### src/rtl/fnd_sched_pkg.sv
// rtl/fnd_sched_pkg.sv - shared sizes, mode encoding and helpers for the FND page scheduler
package fnd_sched_pkg;
  localparam int NUM_PAGES = 7;
  localparam int PAGE_W    = 3;

  typedef enum logic [1:0] {
    MODE_AUTO    = 2'd0,
    MODE_MANUAL  = 2'd1,
    MODE_PREEMPT = 2'd2
  } mode_e;

  // Index of the lowest set bit; only meaningful for a one-hot input.
  function automatic logic [PAGE_W-1:0] lowest_bit_idx(input logic [NUM_PAGES-1:0] v);
    lowest_bit_idx = '0;
    for (int i = NUM_PAGES - 1; i >= 0; i--) begin
      if (v[i]) lowest_bit_idx = PAGE_W'(i);
    end
  endfunction
endpackage

### src/rtl/fnd_sw_debounce.sv
// rtl/fnd_sw_debounce.sv - accepts the raw switch vector once it has been stable long enough
module fnd_sw_debounce
  import fnd_sched_pkg::*;
#(
  parameter int unsigned DEBOUNCE_CYCLES = 1_000_000
) (
  input  logic                 clk,
  input  logic                 reset,
  input  logic [NUM_PAGES-1:0] sw_raw,
  output logic [NUM_PAGES-1:0] sw_stable
);
  localparam int CW = $clog2(DEBOUNCE_CYCLES + 1);

  logic [NUM_PAGES-1:0] r_sw_last;
  logic [NUM_PAGES-1:0] r_sw_stable;
  logic [CW-1:0]        r_cnt;

  always_ff @(posedge clk) begin
    if (reset) begin
      r_sw_last   <= '0;
      r_sw_stable <= '0;
      r_cnt       <= '0;
    end else if (sw_raw != r_sw_last) begin
      r_sw_last <= sw_raw;
      r_cnt     <= '0;
    end else if (r_cnt == CW'(DEBOUNCE_CYCLES - 1)) begin
      r_sw_stable <= r_sw_last;
    end else begin
      r_cnt <= r_cnt + CW'(1);
    end
  end

  assign sw_stable = r_sw_stable;
endmodule

### src/rtl/fnd_page_scheduler.sv
// rtl/fnd_page_scheduler.sv - picks the slave register page shown on the FND (auto/manual/preempt)
// Optional PREEMPT blinking is built when FND_SCHED_BLINK_EN is defined.
module fnd_page_scheduler
  import fnd_sched_pkg::*;
#(
  parameter int unsigned DWELL_CYCLES    = 100_000_000,
  parameter int unsigned HOLD_CYCLES     = 200_000_000,
  parameter int unsigned DEBOUNCE_CYCLES = 1_000_000,
  parameter int unsigned BLINK_CYCLES    = 25_000_000
) (
  input  logic                 clk,
  input  logic                 reset,
  input  logic [NUM_PAGES-1:0] sw,
  input  logic [NUM_PAGES-1:0] page_en,
  input  logic                 wr_valid,
  input  logic [PAGE_W-1:0]    wr_addr,
  output logic [NUM_PAGES-1:0] sel,
  output logic [PAGE_W-1:0]    page_idx,
  output logic [1:0]           mode,
  output logic                 blank
);
  localparam int DWW = $clog2(DWELL_CYCLES + 1);
  localparam int HW  = $clog2(HOLD_CYCLES + 1);

  mode_e                r_mode, w_mode_nx, w_dec_mode;
  logic [PAGE_W-1:0]    r_page, w_page_nx, w_dec_page, w_next_en, w_sw_idx;
  logic [NUM_PAGES-1:0] r_sel, w_sw_stable;
  logic                 r_blank, w_blank_nx, w_dec_blank, w_wr_hit;
  logic [DWW-1:0]       r_dwell, w_dwell_nx;
  logic [HW-1:0]        r_hold, w_hold_nx;
  logic [PAGE_W:0]      w_cand;

  fnd_sw_debounce #(.DEBOUNCE_CYCLES(DEBOUNCE_CYCLES)) u_debounce (
    .clk       (clk),
    .reset     (reset),
    .sw_raw    (sw),
    .sw_stable (w_sw_stable)
  );

  assign w_wr_hit = wr_valid && (wr_addr != PAGE_W'(NUM_PAGES));
  assign w_sw_idx = lowest_bit_idx(w_sw_stable);

  // Nearest enabled page after the current one, wrapping; k=NUM_PAGES lands back on itself.
  always_comb begin
    w_next_en = r_page;
    w_cand    = '0;
    for (int k = NUM_PAGES; k >= 1; k--) begin
      w_cand = {1'b0, r_page} + (PAGE_W + 1)'(k);
      if (w_cand >= (PAGE_W + 1)'(NUM_PAGES)) w_cand = w_cand - (PAGE_W + 1)'(NUM_PAGES);
      if (page_en[w_cand[PAGE_W-1:0]]) w_next_en = w_cand[PAGE_W-1:0];
    end
  end

  always_comb begin
    w_dec_mode  = MODE_MANUAL;
    w_dec_page  = r_page;
    w_dec_blank = 1'b1;
    if (w_sw_stable == '0) begin
      w_dec_mode  = MODE_AUTO;
      w_dec_blank = (page_en == '0);
    end else if ($onehot(w_sw_stable)) begin
      w_dec_page  = w_sw_idx;
      w_dec_blank = 1'b0;
    end
  end

`ifdef FND_SCHED_BLINK_EN
  localparam int BW = $clog2(BLINK_CYCLES + 1);
  logic [BW-1:0] r_blink, w_blink_nx;

  always_ff @(posedge clk) begin
    if (reset) r_blink <= '0;
    else       r_blink <= w_blink_nx;
  end
`else
  logic w_unused_blink;
  assign w_unused_blink = ^BLINK_CYCLES;
`endif

  always_comb begin
    w_mode_nx  = r_mode;
    w_page_nx  = r_page;
    w_blank_nx = r_blank;
    w_dwell_nx = r_dwell;
    w_hold_nx  = r_hold;
`ifdef FND_SCHED_BLINK_EN
    w_blink_nx = r_blink;
`endif
    if (w_wr_hit) begin
      w_mode_nx  = MODE_PREEMPT;
      w_page_nx  = wr_addr;
      w_blank_nx = 1'b0;
      w_dwell_nx = '0;
      w_hold_nx  = '0;
`ifdef FND_SCHED_BLINK_EN
      w_blink_nx = '0;
`endif
    end else if (r_mode == MODE_PREEMPT) begin
      if (r_hold == HW'(HOLD_CYCLES - 1)) begin
        w_mode_nx  = w_dec_mode;
        w_page_nx  = w_dec_page;
        w_blank_nx = w_dec_blank;
        w_dwell_nx = '0;
        w_hold_nx  = '0;
      end else begin
        w_hold_nx = r_hold + HW'(1);
`ifdef FND_SCHED_BLINK_EN
        if (r_blink == BW'(BLINK_CYCLES - 1)) begin
          w_blink_nx = '0;
          w_blank_nx = ~r_blank;
        end else begin
          w_blink_nx = r_blink + BW'(1);
        end
`endif
      end
    end else begin
      w_mode_nx  = w_dec_mode;
      w_page_nx  = w_dec_page;
      w_blank_nx = w_dec_blank;
      w_dwell_nx = '0;
      // Dwell only accumulates while already in AUTO; entering AUTO starts it at 0.
      if (w_dec_mode == MODE_AUTO && r_mode == MODE_AUTO) begin
        if (r_dwell == DWW'(DWELL_CYCLES - 1)) w_page_nx = w_next_en;
        else                                   w_dwell_nx = r_dwell + DWW'(1);
      end
    end
  end

  always_ff @(posedge clk) begin
    if (reset) begin
      r_mode  <= MODE_AUTO;
      r_page  <= '0;
      r_sel   <= NUM_PAGES'(1);
      r_blank <= 1'b0;
      r_dwell <= '0;
      r_hold  <= '0;
    end else begin
      r_mode  <= w_mode_nx;
      r_page  <= w_page_nx;
      r_sel   <= NUM_PAGES'(1) << w_page_nx;
      r_blank <= w_blank_nx;
      r_dwell <= w_dwell_nx;
      r_hold  <= w_hold_nx;
    end
  end

  assign sel      = r_sel;
  assign page_idx = r_page;
  assign mode     = r_mode;
  assign blank    = r_blank;
endmodule

### config.mk
export PLATFORM = ihp-sg13g2
export DESIGN_NAME = fnd_page_scheduler
export DESIGN_NICKNAME = d
export VERILOG_FILES = /design/src/rtl/fnd_sched_pkg.sv /design/src/rtl/fnd_sw_debounce.sv /design/src/rtl/fnd_page_scheduler.sv
export SDC_FILE = /design/constraint.sdc
export NUM_CORES = 1
export LEC_CHECK = 0
export BUFFER_PORTS_ARGS = -buffer_cell sg13g2_buf_4
export CAP_MARGIN = 0
export CORE_MARGIN = 22
export CORE_UTILIZATION = 53
export DETAILED_ROUTE_END_ITERATION = 7
export PLACE_DENSITY = 0.72
export SYNTH_ARGS = -nofsm -noshare
export SYNTH_HDL_FRONTEND = slang
export SYNTH_SLANG_ARGS = --single-unit
### constraint.sdc
create_clock -name clk -period 3.8 [get_ports clk]
set_clock_uncertainty 0.05 [all_clocks]
set_input_delay 0.38 -clock clk [delete_from_list [all_inputs] [get_ports clk]]
set_output_delay 0.38 -clock clk [all_outputs]
set_load 0.02 [all_outputs]
# Yosys cells after proc, flatten, opt, wreduce, memory -nomap -nowiden
# Index checks and enable logic that the tools add are counted.
# op_classes
n_addsub	23
magnitude_cmp	14
eq_ne	9
shifts	1
mux	55
n_bitwise	1
reduce_logical	9
# op_table
cell	n
$mux W27	4
$mux W3	28
$add A28 B1 Y28 const B	1
$eq A28 B28 Y1 const B	1
$ge A4 B3 Y1 const B	7
$lt A3 B4 Y1 const B	7
$mux W28	1
$add A27 B1 Y27 const B	1
$eq A27 B27 Y1 const B	1
$bmux W1 S3	7
$sub A3 B3 Y3 const B	7
$add A20 B1 Y20 const B	1
$eq A20 B20 Y1 const B	1
$add A3 B3 Y4 const B	4
$logic_not A7 Y1	2
$mux W1	12
$add A3 B2 Y4 const B	2
$ne A7 B7 Y1	1
$shl A1 B3 Y7 const A	1
$add A1 B1 Y2	3
$mux W2	3
$add A3 B1 Y4 const B	1
$logic_not A2 Y1	2
$reduce_or A2 Y1	2
other kinds (11)	12
# word_totals
register_bits	102
in_bits	20
output_inout_bits	13

# Logic depth before layout (Yosys ltp)
# Gate-level depths: netlist (run 1).
# depth
word_depth	17
depth_mapped	12

# Hierarchy
# From an unflattened synthesis (run 1), not the netlist that was laid out.
# unflattened
hier_cells	737
hier_area_um2	11308.6
# modules_own_cells
module	n_inst	cells_per_inst	area_each_um2	seq_area_each_um2
fnd_page_scheduler	1	574	8322.0	3331.2
fnd_sw_debounce	1	163	2986.5	1665.6

# Worst setup path before layout (run 1)
# No wires, ideal clock.
# synth_path
path_type	in2reg
from	in page_en[3]
to	reg r_sel[4], in the netlist sel[4]
arrival_ns	1.716
required_time_ns	3.631
setup_slack_ns	1.916
path_stages	11
path_buffers	2
cell_sequence	buf_2 mux2_1 buf_4 mux2_1 nand2b_1 a221oi_1 a21o_1 nand2_2 a221oi_1 nor2b_2 and3_1
# synth_between
elab_chain_len	14
# synth_rtl
element	line_no	rtl
start, declared	fnd_page_scheduler.sv:14	input logic [NUM_PAGES-1:0] page_en,
$bmux W1 S3	fnd_page_scheduler.sv:50	if (page_en[w_cand[PAGE_W-1:0]]) w_next_en = w_cand[PAGE_W-1:0];
$mux W1 (implied by the code)	fnd_page_scheduler.sv:50	
$mux W3 (6 in a row)	fnd_page_scheduler.sv:50	
$mux W3 *	fnd_page_scheduler.sv:50	
$mux W3 *	fnd_page_scheduler.sv:123	if (r_dwell == DWW'(DWELL_CYCLES - 1)) w_page_nx = w_next_en;
$mux W3 *	fnd_page_scheduler.sv:122	if (w_dec_mode == MODE_AUTO && r_mode == MODE_AUTO) begin
$mux W3 *	fnd_page_scheduler.sv:98	end else if (r_mode == MODE_PREEMPT) begin
$mux W3 *	fnd_page_scheduler.sv:89	if (w_wr_hit) begin
$shl A1 B3 Y7 *	fnd_page_scheduler.sv:140	r_sel <= NUM_PAGES'(1) << w_page_nx;
end signal, assigned	fnd_page_scheduler.sv:140	
end, declared	fnd_page_scheduler.sv:27	logic [NUM_PAGES-1:0] r_sel, w_sw_stable;
# Every way passes the cells marked *; elsewhere a longest branch is shown, timed or not. The select of a mux whose other input is x is not followed.
# A chain may end at the register's enable or synchronous reset.

# Final worst setup path (run 1)
# layout_path
from	reg r_page[2], in the netlist page_idx[2]
to	reg r_sel[4], in the netlist sel[4]
# layout_between
elab_chain_len	17
# layout_rtl
element	line_no	rtl
start, declared	fnd_page_scheduler.sv:26	logic [PAGE_W-1:0] r_page, w_page_nx, w_dec_page, w_next_en, w_sw_idx;
start signal, assigned	fnd_page_scheduler.sv:139	r_page <= w_page_nx;
$add A3 B3 Y4	fnd_page_scheduler.sv:48	w_cand = {1'b0, r_page} + (PAGE_W + 1)'(k);
$ge A4 B3 Y1 or $sub A3 B3 Y3 (tied branches)	fnd_page_scheduler.sv:49	if (w_cand >= (PAGE_W + 1)'(NUM_PAGES)) w_cand = w_cand - (PAGE_W + 1)'(NUM_PAGES);
$mux W3	fnd_page_scheduler.sv:49	
$bmux W1 S3	fnd_page_scheduler.sv:50	
$mux W1 (implied by the code)	fnd_page_scheduler.sv:50	
$mux W3 (7 in a row)	fnd_page_scheduler.sv:50	
$mux W3	fnd_page_scheduler.sv:123	
$mux W3	fnd_page_scheduler.sv:122	
$mux W3 *	fnd_page_scheduler.sv:98	
$mux W3 *	fnd_page_scheduler.sv:89	
$shl A1 B3 Y7 *	fnd_page_scheduler.sv:140	
# Marks and branches as above.

==> impl_metrics.yaml, run 1 <==
global_routing:
  grt_max_degree: 17
  grt_use_total_pct: 7.283
  antenna_found_initial: 0
  grt_pass1_vias: 5200
  grt_pass1_wl_um: 31690
  grt_overflow: 0
synth:
  synth_flop_cell: "dfrbpq_1"
  synth.area.top_cells: "dfrbpq_1 (43%), nor2_1 (6.2%), xnor2_1 (4.4%)"
  syn_area_mm2: 0.01162
  synthCells: 744
  synth-seq-area-share_pct: 42.99
  synth_area_per_cell_um2: 15.62
  yosysTopAreaCellShare_pct: 42.99
  ys_seq_elements: 102
  yosysTopAreaCell: "dfrbpq_1"
  yosysUniqueCellTypes: 39
  yosys_warnings: 1
placed_design:
  portBuffers: 32
  dp_hpwl_um: 15170
  pre_cts_slack_ps: 1387
  gp_congestion: 0.5083
floorplanning:
  fp.dieH_um: 192.1
  ios: 33
  tap_cells: 0
  core.rowCount: 38
  die_w_um: 192.1
  coreArea_mm2: 0.02124
  initial_utilization_pct: 54.73
  die-area_mm2: 0.03690
final_layout:
  n_antenna_cell: 0
  final_cell_mix: "dfrbpq_1 (102), tiehi (102), nor2_1 (100), nand2_1 (47), nor2b_1 (40)"
  area_growth_pct: 14.46
  fin_nets: 898
  post_route_cells_drive_above_1_share_pct: 8.014
  num-fill-cells: 1081
timing:
  layout_setup_ws_ps: 1337
  finalSetupViolations: 0
  min_period_over_period_pct: 64.82
  finalSetupTns_ps: 0
  drv_fanout: 1
  relSlewSlack_pct: 79.40
  rsz0062_at_grt: "false"
  fmax_mhz: 406.0
  slew_violations: 0
  hold_viol: 0
  fin_crit_ps: 2463
  worstMarginPinSlew_ps: 516.6
setup_path:
  cp-end-kind: "register"
  start_kind: "register"
  startpoint: "page_idx[2]$_SDFF_PP0_"
  required_ps: 3930
  r2r_end: "sel[4]$_SDFF_PP0_"
  path_class: "register to register"
  rr_startpoint: "page_idx[2]$_SDFF_PP0_"
  worstPathArrival_ps: 2600
  ff2ff_setup_slack_ps: 1340
  worstRegToRegCells: 13
  crit_fanout: 8
pwr:
  pwr-share-clk_pct: 35.9
  p_seq_share_pct: 55.6
  peakVddDrop_mv: 7.307
  power.internal_mw: 2.198
  p_comb_share_pct: 8.5
  leakagePower_nw: 563.2
  switching_share_pct: 17.20
  net-switching-power_uw: 456.6
  cellPowerDensity_mw_per_mm2: 199.6
min_path:
  holdPathEnd: "u_debounce.r_sw_last[4]$_SDFFE_PP0P_"
  whs_path_depth: 2
  min-delay-start: "sw[4]"
  hold_path_class: "primary input to register"
clocking:
  insertion_delay_ps: 300
  post_cts_resized: 0
  clock_path_buffers: 2
  holdBufCountCts: 0
  cts_setup_buffers: 0
  clock-sinks: 102
  htree_levels: 4
  cts_made_buffers: 17
  cts_tree: "built"
  path_clk_slew_ps: 30
  clockRootBuffer: "buf_8"
route:
  num_vias: 5312
  vias_per_cell: 5.995
  routed_wl_um: 19470
  drc: 0
  firstDrtPassIters: 5
  ant_nets: 0
  drt_iter0_drc: 431
  wl_per_cell_um: 21.98
run_status:
  status: "complete, but fails checks"
  violations: "max-fanout violations"
flow_run:
  maxCapViolations: 0
[cell usage after synthesis (11+ instances only)]
cell and number:
nand3_1 32, nand4_1 28, nor4_1 12, mux2_1 24, and2_1 23, a22oi_1 17
nor2b_1 40, a21oi_1 34, a21o_1 15, nand2b_1 11, nand2_1 47, buf_2 18
xor2_1 29, inv_1 25, o21ai_1 27, nor3_1 16, nor2_1 100, buf_1 25
dfrbpq_1 102, xnor2_1 35, a221oi_1 15
[stage by stage]
| step | util (%) | instances | total power, mW | hold slack [ps] | area, um2 |
|---|---|---|---|---|---|
| 2_1_floorplan | - | 845 | 1.658 | 225.0 | 12360 |
| 3_3_place_gp | 58.86 | 859 | 1.706 | 234.8 | 12500 |
| 3_5_place_dp | 58.86 | 859 | 1.709 | 243.7 | 12500 |
| 4_1_cts | 62.65 | 886 | 2.673 | 160.1 | 13300 |
| 5_1_grt | 62.65 | 886 | 2.737 | 151.4 | 13300 |
| 6_report | 62.65 | 886 | 2.655 | 182.1 | 13300 |
[per-layer routing]
metal   routed length, um  vias to the layer above  share of wire (%)  track usage (%)
Metal1                  -                     2812                  -                -
Metal4                849                        0                4.4           0.1714
Metal2              10920                     2343                 56            20.03
Metal5                  0                        -                  0                0
Metal3               7706                      157                 40            10.13
[state kept, by name (all words and copies together) (netlist names)]
register,cells
u_debounce.r_cnt,20
r_dwell,27
blank,1
mode,2
r_hold,28
page_idx,3
sel,7
u_debounce.r_sw_last,7
u_debounce.sw_stable,7
[critical path, cell delays in order, from the launching register on]
cell	delay, ps
dfrbpq_1	210
buf_1	200
buf_1	170
buf_1	180
inv_1	150
buf_1	130
mux2_1	160
a21o_1	130
a221oi_1	100
a21o_1	170
nand2_2	50
a221oi_1	300
nor2b_2	210
and3_1	140
[how the worst max path moves through the flow]
| stage | end | depth (start not counted) |
|---|---|---|
| after global placement | sel[4]$_SDFF_PP0_ | 12 |
| after detailed placement | sel[4]$_SDFF_PP0_ | 13 |
| after CTS | sel[4]$_SDFF_PP0_ | 13 |
| after global routing | sel[1]$_SDFF_PP0_ | 13 |
| after floorplan | sel[4]$_SDFF_PP0_ | 11 |
| final | sel[4]$_SDFF_PP0_ | 13 |
[area by class of cell]
| cell class | count | area, um2 | share of cell area, % |
|---|---|---|---|
| clock inverters | 10 | 54.43 | 0.4092 |
| clock buffers | 17 | 749.3 | 5.633 |
| multi-input cells | 560 | 5886 | 44.24 |
| inverters | 25 | 136.1 | 1.023 |
| flip-flops and latches | 102 | 4997 | 37.56 |
| repair buffers | 70 | 740.3 | 5.565 |
| tie cells | 102 | 740.3 | 5.565 |
[power groups by stage]
stage / clock [mW] / sequential (mW) / combinational (mW)
after detailed placement: 0 / 1.49 / 0.220
after floorplan: 0 / 1.49 / 0.167
after global placement: 0 / 1.49 / 0.218
after global routing: 1.01 / 1.48 / 0.249
final: 0.953 / 1.48 / 0.226
after CTS: 0.976 / 1.48 / 0.222
[kinds of logic after synthesis]
| kind of cell | Yosys count | share of synthesized area [%] |
|---|---|---|
| AOI/OAI and AO/OA | 110 | 10.11 |
| muxes | 25 | 4.075 |
| buffers and inverters | 81 | 6.307 |
| DFF | 102 | 42.99 |
| and+or+nand+nor | 361 | 28.46 |
| xor gates and xnor gates | 64 | 7.993 |
| other | 1 | 0.06244 |
(Power assumes the default switching activity.)
==> inputs of run 2 (changes only) <==
Settings changed: PLACE_DENSITY 0.72 to 0.75.
Clock period 3.8 ns to 2 ns, I/O delays scaled along.
==> run 2 against run 1 <==
The flow still finishes with violations (max-fanout violations). Non-clock buffer count up 50. Register-to-register slack worse by 1200 ps. Setup slack worse by 1200 ps. Total power up 92%. Combinational power up 110%. Global-route usage up 0.32 points. Fmax up 29%. Wire length up 6.1%. Flip-flop and latch count unchanged.
==> impl_metrics.yaml, run 2 (same netlist as run 1, synthesis figures left out) <==
run_status:
  status: "complete, but fails checks"
  violations: "max-fanout violations"
route:
  num_vias: 5668
  drt_iter0_drc: 410
  routed_wl_um: 20670
  wl_per_cell_um: 22.08
  ant_nets: 0
  firstDrtPassIters: 5
  drc: 0
  vias_per_cell: 6.056
clocking:
  htree_levels: 4
  cts_tree: "built"
  path_clk_slew_ps: 30
  clock-sinks: 102
  clockRootBuffer: "buf_8"
  cts_made_buffers: 17
  insertion_delay_ps: 300
  clock_path_buffers: 2
global_routing:
  grt_overflow: 0
  antenna_found_initial: 0
  grt_max_degree: 17
  grt_use_total_pct: 7.598
  grt_pass1_vias: 5402
  grt_pass1_wl_um: 33060
final_layout:
  area_growth_pct: 19.15
  fin_util_pct: 65.22
  layout_commonest_cell: "tiehi"
  largest_reg_flops: 28
  final_cell_mix: "tiehi (102), nor2_1 (99), dfrbpq_1 (99), buf_1 (68), nand2_1 (47)"
  fin_nets: 948
  finalNonFillerCells: 936
  post_route_cells_drive_above_1_share_pct: 10.58
  largest-register: "r_hold"
  reg.largest.list: "r_hold: 28 flops, r_dwell: 27 flops, u_debounce.r_cnt: 20 flops"
  n_antenna_cell: 0
  num-fill-cells: 1023
floorplanning:
  die-area_mm2: 0.03690
  tap_cells: 0
  initial_utilization_pct: 54.73
  core.rowCount: 38
  coreArea_mm2: 0.02124
  die_w_um: 192.1
  fp.dieH_um: 192.1
  ios: 33
pwr:
  p_comb_share_pct: 9.5
  pwr-share-clk_pct: 35.6
  peakVddDrop_mv: 15.01
  power.internal_mw: 4.211
  net-switching-power_uw: 886.6
  leakagePower_nw: 541.9
  totalPowerFinal_mw: 5.098
  cellPowerDensity_mw_per_mm2: 368.1
  switching_share_pct: 17.39
  p_seq_share_pct: 55.0
min_path:
  min-delay-start: "wr_valid"
  hold_path_class: "primary input to register"
  whs_path_depth: 3
setup_path:
  worstRegToRegCells: 10
  start_kind: "register"
  required_ps: 2130
  path_class: "register to register"
  cp-end-kind: "register"
  worstPathArrival_ps: 2040
  path_cells: "nand4_1, or4_1, nor4_2, nor2b_2, nand4_1, a221oi_1, nor3_2, buf_1, nor3_2, and2_1"
  critPathSlowestCell: "or4_1"
  cp_slowest_stage_delay_ps: 260
  startpoint: "r_dwell[4]$_SDFFE_PP0P_"
  crit_fanout: 6
  rr_startpoint: "r_dwell[4]$_SDFFE_PP0P_"
placed_design:
  placedCellCount: 879
  gp_congestion: 0.5029
  pre_cts_slack_ps: 73.44
  portBuffers: 32
  dp_hpwl_um: 15730
timing:
  finalSetupViolations: 0
  hold_viol: 0
  fmax_mhz: 523.5
  rsz0062_at_grt: "true"
  relSlewSlack_pct: 88.32
  drv_fanout: 1
  finalSetupTns_ps: 0
  slew_violations: 0
  min_period_over_period_pct: 95.52
  worstMarginPinSlew_ps: 293.0
  fin_crit_ps: 1910
  layout_setup_ws_ps: 89.66
flow_run:
  maxCapViolations: 0
[run 2: changes by cell type in the layout (fill, tap and decap cells not counted), sizes merged]
cell,previous run,this run
dlygate4sd3,0,8
buf,87,129
[run 2: what timing repair did]
| item | CTS | global route |
|---|---|---|
| hold buffers | 8 | 0 |
| endpoints found under the hold margin | 7 | 0 |
| setup buffers | 0 | 23 |
| resized for setup | 0 | 25 |
| setup endpoints to repair | 0 | 16 |
[run 2: power by group through the flow]
stage / clock (mW) / sequential (mW) / combinational [mW]
final: 1.81 / 2.80 / 0.482
after global routing: 1.92 / 2.80 / 0.528
after CTS: 1.86 / 2.80 / 0.440
after detailed placement: 0 / 2.83 / 0.428
after global placement: 0 / 2.83 / 0.422
after floorplan: 0 / 2.83 / 0.318
[run 2: stage by stage]
stage | instance area [um2] | hold slack [ps]
CTS | 13580 | 107.5
global placement | 12650 | 236.0
detailed placement | 12650 | 253.9
global route | 13850 | 121.8
floorplan | 12360 | 211.7
finish | 13850 | 124.8
[run 2: metal layers]
| metal | global-route usage (%) | vias to the layer above | wire (um) |
|---|---|---|---|
| Metal5 | 0 | - | 14 |
| Metal4 | 0 | 4 | 1057 |
| Metal3 | 10.75 | 231 | 8073 |
| Metal2 | 20.85 | 2522 | 11520 |
| Metal1 | - | 2911 | - |
[run 2: layout make-up]
| class | count | area (um2) | share of cell area [%] |
|---|---|---|---|
| Multi-Input combinational cell | 560 | 5946 | 42.93 |
| Timing Repair Buffer | 120 | 1217 | 8.791 |
| Clock buffer | 17 | 749.3 | 5.411 |
| Tie cell | 102 | 740.3 | 5.345 |
| Sequential cell | 102 | 5002 | 36.12 |
| Inverter | 25 | 139.7 | 1.009 |
| Clock inverter | 10 | 54.43 | 0.3930 |
[run 2: worst max-delay path: cells and delay by family (launching register included)]
family | cells | cell delay [ps]
buffers and inverters | 1 | 90
and+or+nand+nor | 8 | 1200
DFF | 1 | 230
AOI/OAI and AO/OA | 1 | 230
[run 2: final timing paths]
kind	slack (ps)	end
worst max register to register	90	sel[2]$_SDFF_PP0_
worst max-delay path	90	sel[2]$_SDFF_PP0_
worst min register to register	260	r_dwell[15]$_SDFFE_PP0P_
worst min-delay path	120	mode[1]$_SDFFE_PP0P_
==> inputs of run 3 (changes only) <==
Settings changed: MAX_ROUTING_LAYER set to Metal4.
Clock period 2 ns to 1.6 ns, I/O delays scaled along.
==> run 3 against run 2 <==
The flow finishes with violations (max-fanout violations, negative setup slack). Register-to-register slack got worse by 370 ps. Largest cell class unchanged. First-iteration DRC count down 1.7%. Non-clock buffer count is 184 higher. Via count grew 13%.
==> impl_metrics.yaml, run 3 (same netlist as run 1, synthesis figures left out) <==
timing:
  fmax_mhz: 531.1
  hold_viol: 0
  min_period_over_period_pct: 117.7
  finalSetupViolations: 36
  slew_violations: 0
  rsz0062_at_grt: "true"
  drv_fanout: 1
  relSlewSlack_pct: 90.71
  finalSetupTns_ps: -3679
  worstMarginPinSlew_ps: 232.8
  layout_setup_ws_ps: -282.8
  fin_crit_ps: 1883
global_routing:
  grt_max_degree: 17
  grt_pass1_vias: 6270
  antenna_found_initial: 0
  grt_pass1_wl_um: 38790
  grt_overflow: 0
  grt_use_total_pct: 12.37
setup_path:
  worstPathArrival_ps: 2020
  crit_fanout: 7
  startpoint: "page_idx[0]$_SDFF_PP0_"
  cp_num_cells: 13
  critPathSlowestCell: "dfrbpq_2"
  cp-end-kind: "register"
  rr_startpoint: "page_idx[0]$_SDFF_PP0_"
  path_class: "register to register"
  path_cells: "buf_8, buf_1, and3_1, a21oi_1, mux2_1, a221oi_1, nor4_2, a221oi_1, o21ai_1, buf_2, buf_2, a21oi_2, and2_1"
  required_ps: 1740
  cp_slowest_stage_delay_ps: 240
  cp.buffers_inverters: 4
  start_kind: "register"
  critPathTopFamily: "compound AO/OA/AOI/OAI gates"
  worstRegToRegCells: 13
placed_design:
  placedCellCount: 1051
  placed_area_mm2: 0.01407
  gp_congestion: 0.6293
  dp_hpwl_um: 18330
  portBuffers: 32
final_layout:
  num-fill-cells: 914
  n_antenna_cell: 0
  fin_util_pct: 74.32
  final_area_mm2: 0.01578
  largest_reg_flops: 28
  area_growth_pct: 35.78
  post_route_cells_drive_above_1_share_pct: 15.71
  finalNonFillerCells: 1120
  final_cell_mix: "buf_1 (211), tiehi (102), dfrbpq_1 (95), nor2_1 (87), nand2_1 (42)"
  fin_nets: 1132
  layout_commonest_cell: "buf_1"
  reg.largest.list: "r_hold: 28 flops, r_dwell: 27 flops, u_debounce.r_cnt: 20 flops"
  largest-register: "r_hold"
floorplanning:
  die_w_um: 192.1
  coreArea_mm2: 0.02124
  initial_utilization_pct: 54.73
  core.rowCount: 38
  die-area_mm2: 0.03690
  tap_cells: 0
  fp.dieH_um: 192.1
  ios: 33
pwr:
  leakagePower_nw: 452.5
  totalPowerFinal_mw: 6.549
  peakVddDrop_mv: 8.664
  cellPowerDensity_mw_per_mm2: 415.0
route:
  vias_per_cell: 5.694
  routed_wl_um: 24270
  ant_nets: 0
  top_layer: "Metal4"
  num_vias: 6377
  firstDrtPassIters: 5
  route.metal4.wl_um: 1425
  wl_metal3_um: 8672
  drt_iter0_drc: 403
  drc: 0
  wl_metal2_um: 14170
  wl_per_cell_um: 21.67
flow_run:
  maxCapViolations: 0
clocking:
  cts_made_buffers: 17
  clockRootBuffer: "buf_8"
  htree_levels: 4
  insertion_delay_ps: 310
  clock-sinks: 102
  path_clk_slew_ps: 30
  cts_tree: "built"
  clock_path_buffers: 2
min_path:
  min-delay-start: "wr_valid"
  whs_path_depth: 3
  hold_path_class: "primary input to register"
run_status:
  violations: "max-fanout violations, negative setup slack"
  status: "complete, but fails checks"
run 3: cell types whose count changed in the layout (fill, tap and decap cells not counted), sizes merged:
cell	before	now
dlygate4sd3	8	7
buf	129	314
run 3: final cells by class:
class                      count  area, um2  share of cell area [%]
multi-input combinational    560       6122                   38.79
sequential                   102       5010                   31.74
clock inverter                10      54.43                  0.3449
timing repair buffer         304       2970                   18.82
inverter                      25      136.1                  0.8623
tie                          102      740.3                   4.691
clock buffer                  17      749.3                   4.748
run 3: through the flow:
step | hold slack [ps] | worst slack (ps)
2_1_floorplan | 171.7 | -142.1
3_3_place_gp | 256.2 | -177.2
3_5_place_dp | 268.3 | -439.7
4_1_cts | 64.60 | -268.9
5_1_grt | 75.47 | -390.5
6_report | 99.25 | -282.8
run 3: per-layer routing:
layer	vias up	GRT usage [%]
Metal1	3281	-
Metal2	2842	25.43
Metal3	254	11.61
Metal4	0	0.2816
Metal5	-	-
run 3: final timing paths:
check | endpoint | slack (ps)
worst max-delay path | sel[6]$_SDFF_PP0_ | -280
worst min-delay path | mode[1]$_SDFFE_PP0P_ | 100
worst max register to register | sel[6]$_SDFF_PP0_ | -280
worst min register to register | u_debounce.r_cnt[5]$_SDFFE_PP0N_ | 280
run 3: repair_timing:
action                                  in CTS  in global routing
pin swaps                                   59                 47
resized for setup                           44                 44
setup buffers                               30                 17
hold endpoints to repair                     7                  0
hold buffers                                 7                  0
endpoints found under the setup margin      48                 59
run 3: where the power goes:
| part | switching (mW) | total [mW] | internal (mW) |
|---|---|---|---|
| Combinational | 0.397 | 0.780 | 0.383 |
| Sequential | 0.0161 | 3.51 | 3.49 |
| Clock | 0.747 | 2.26 | 1.52 |
| Total | 1.16 | 6.55 | 5.39 |
run 3: tightest hold or removal path: cells and delay by family:
kind	cells	cell delay (ps)
and+or+nand+nor	1	90
buffers and inverters	1	80
AOI/OAI and AO/OA	1	80
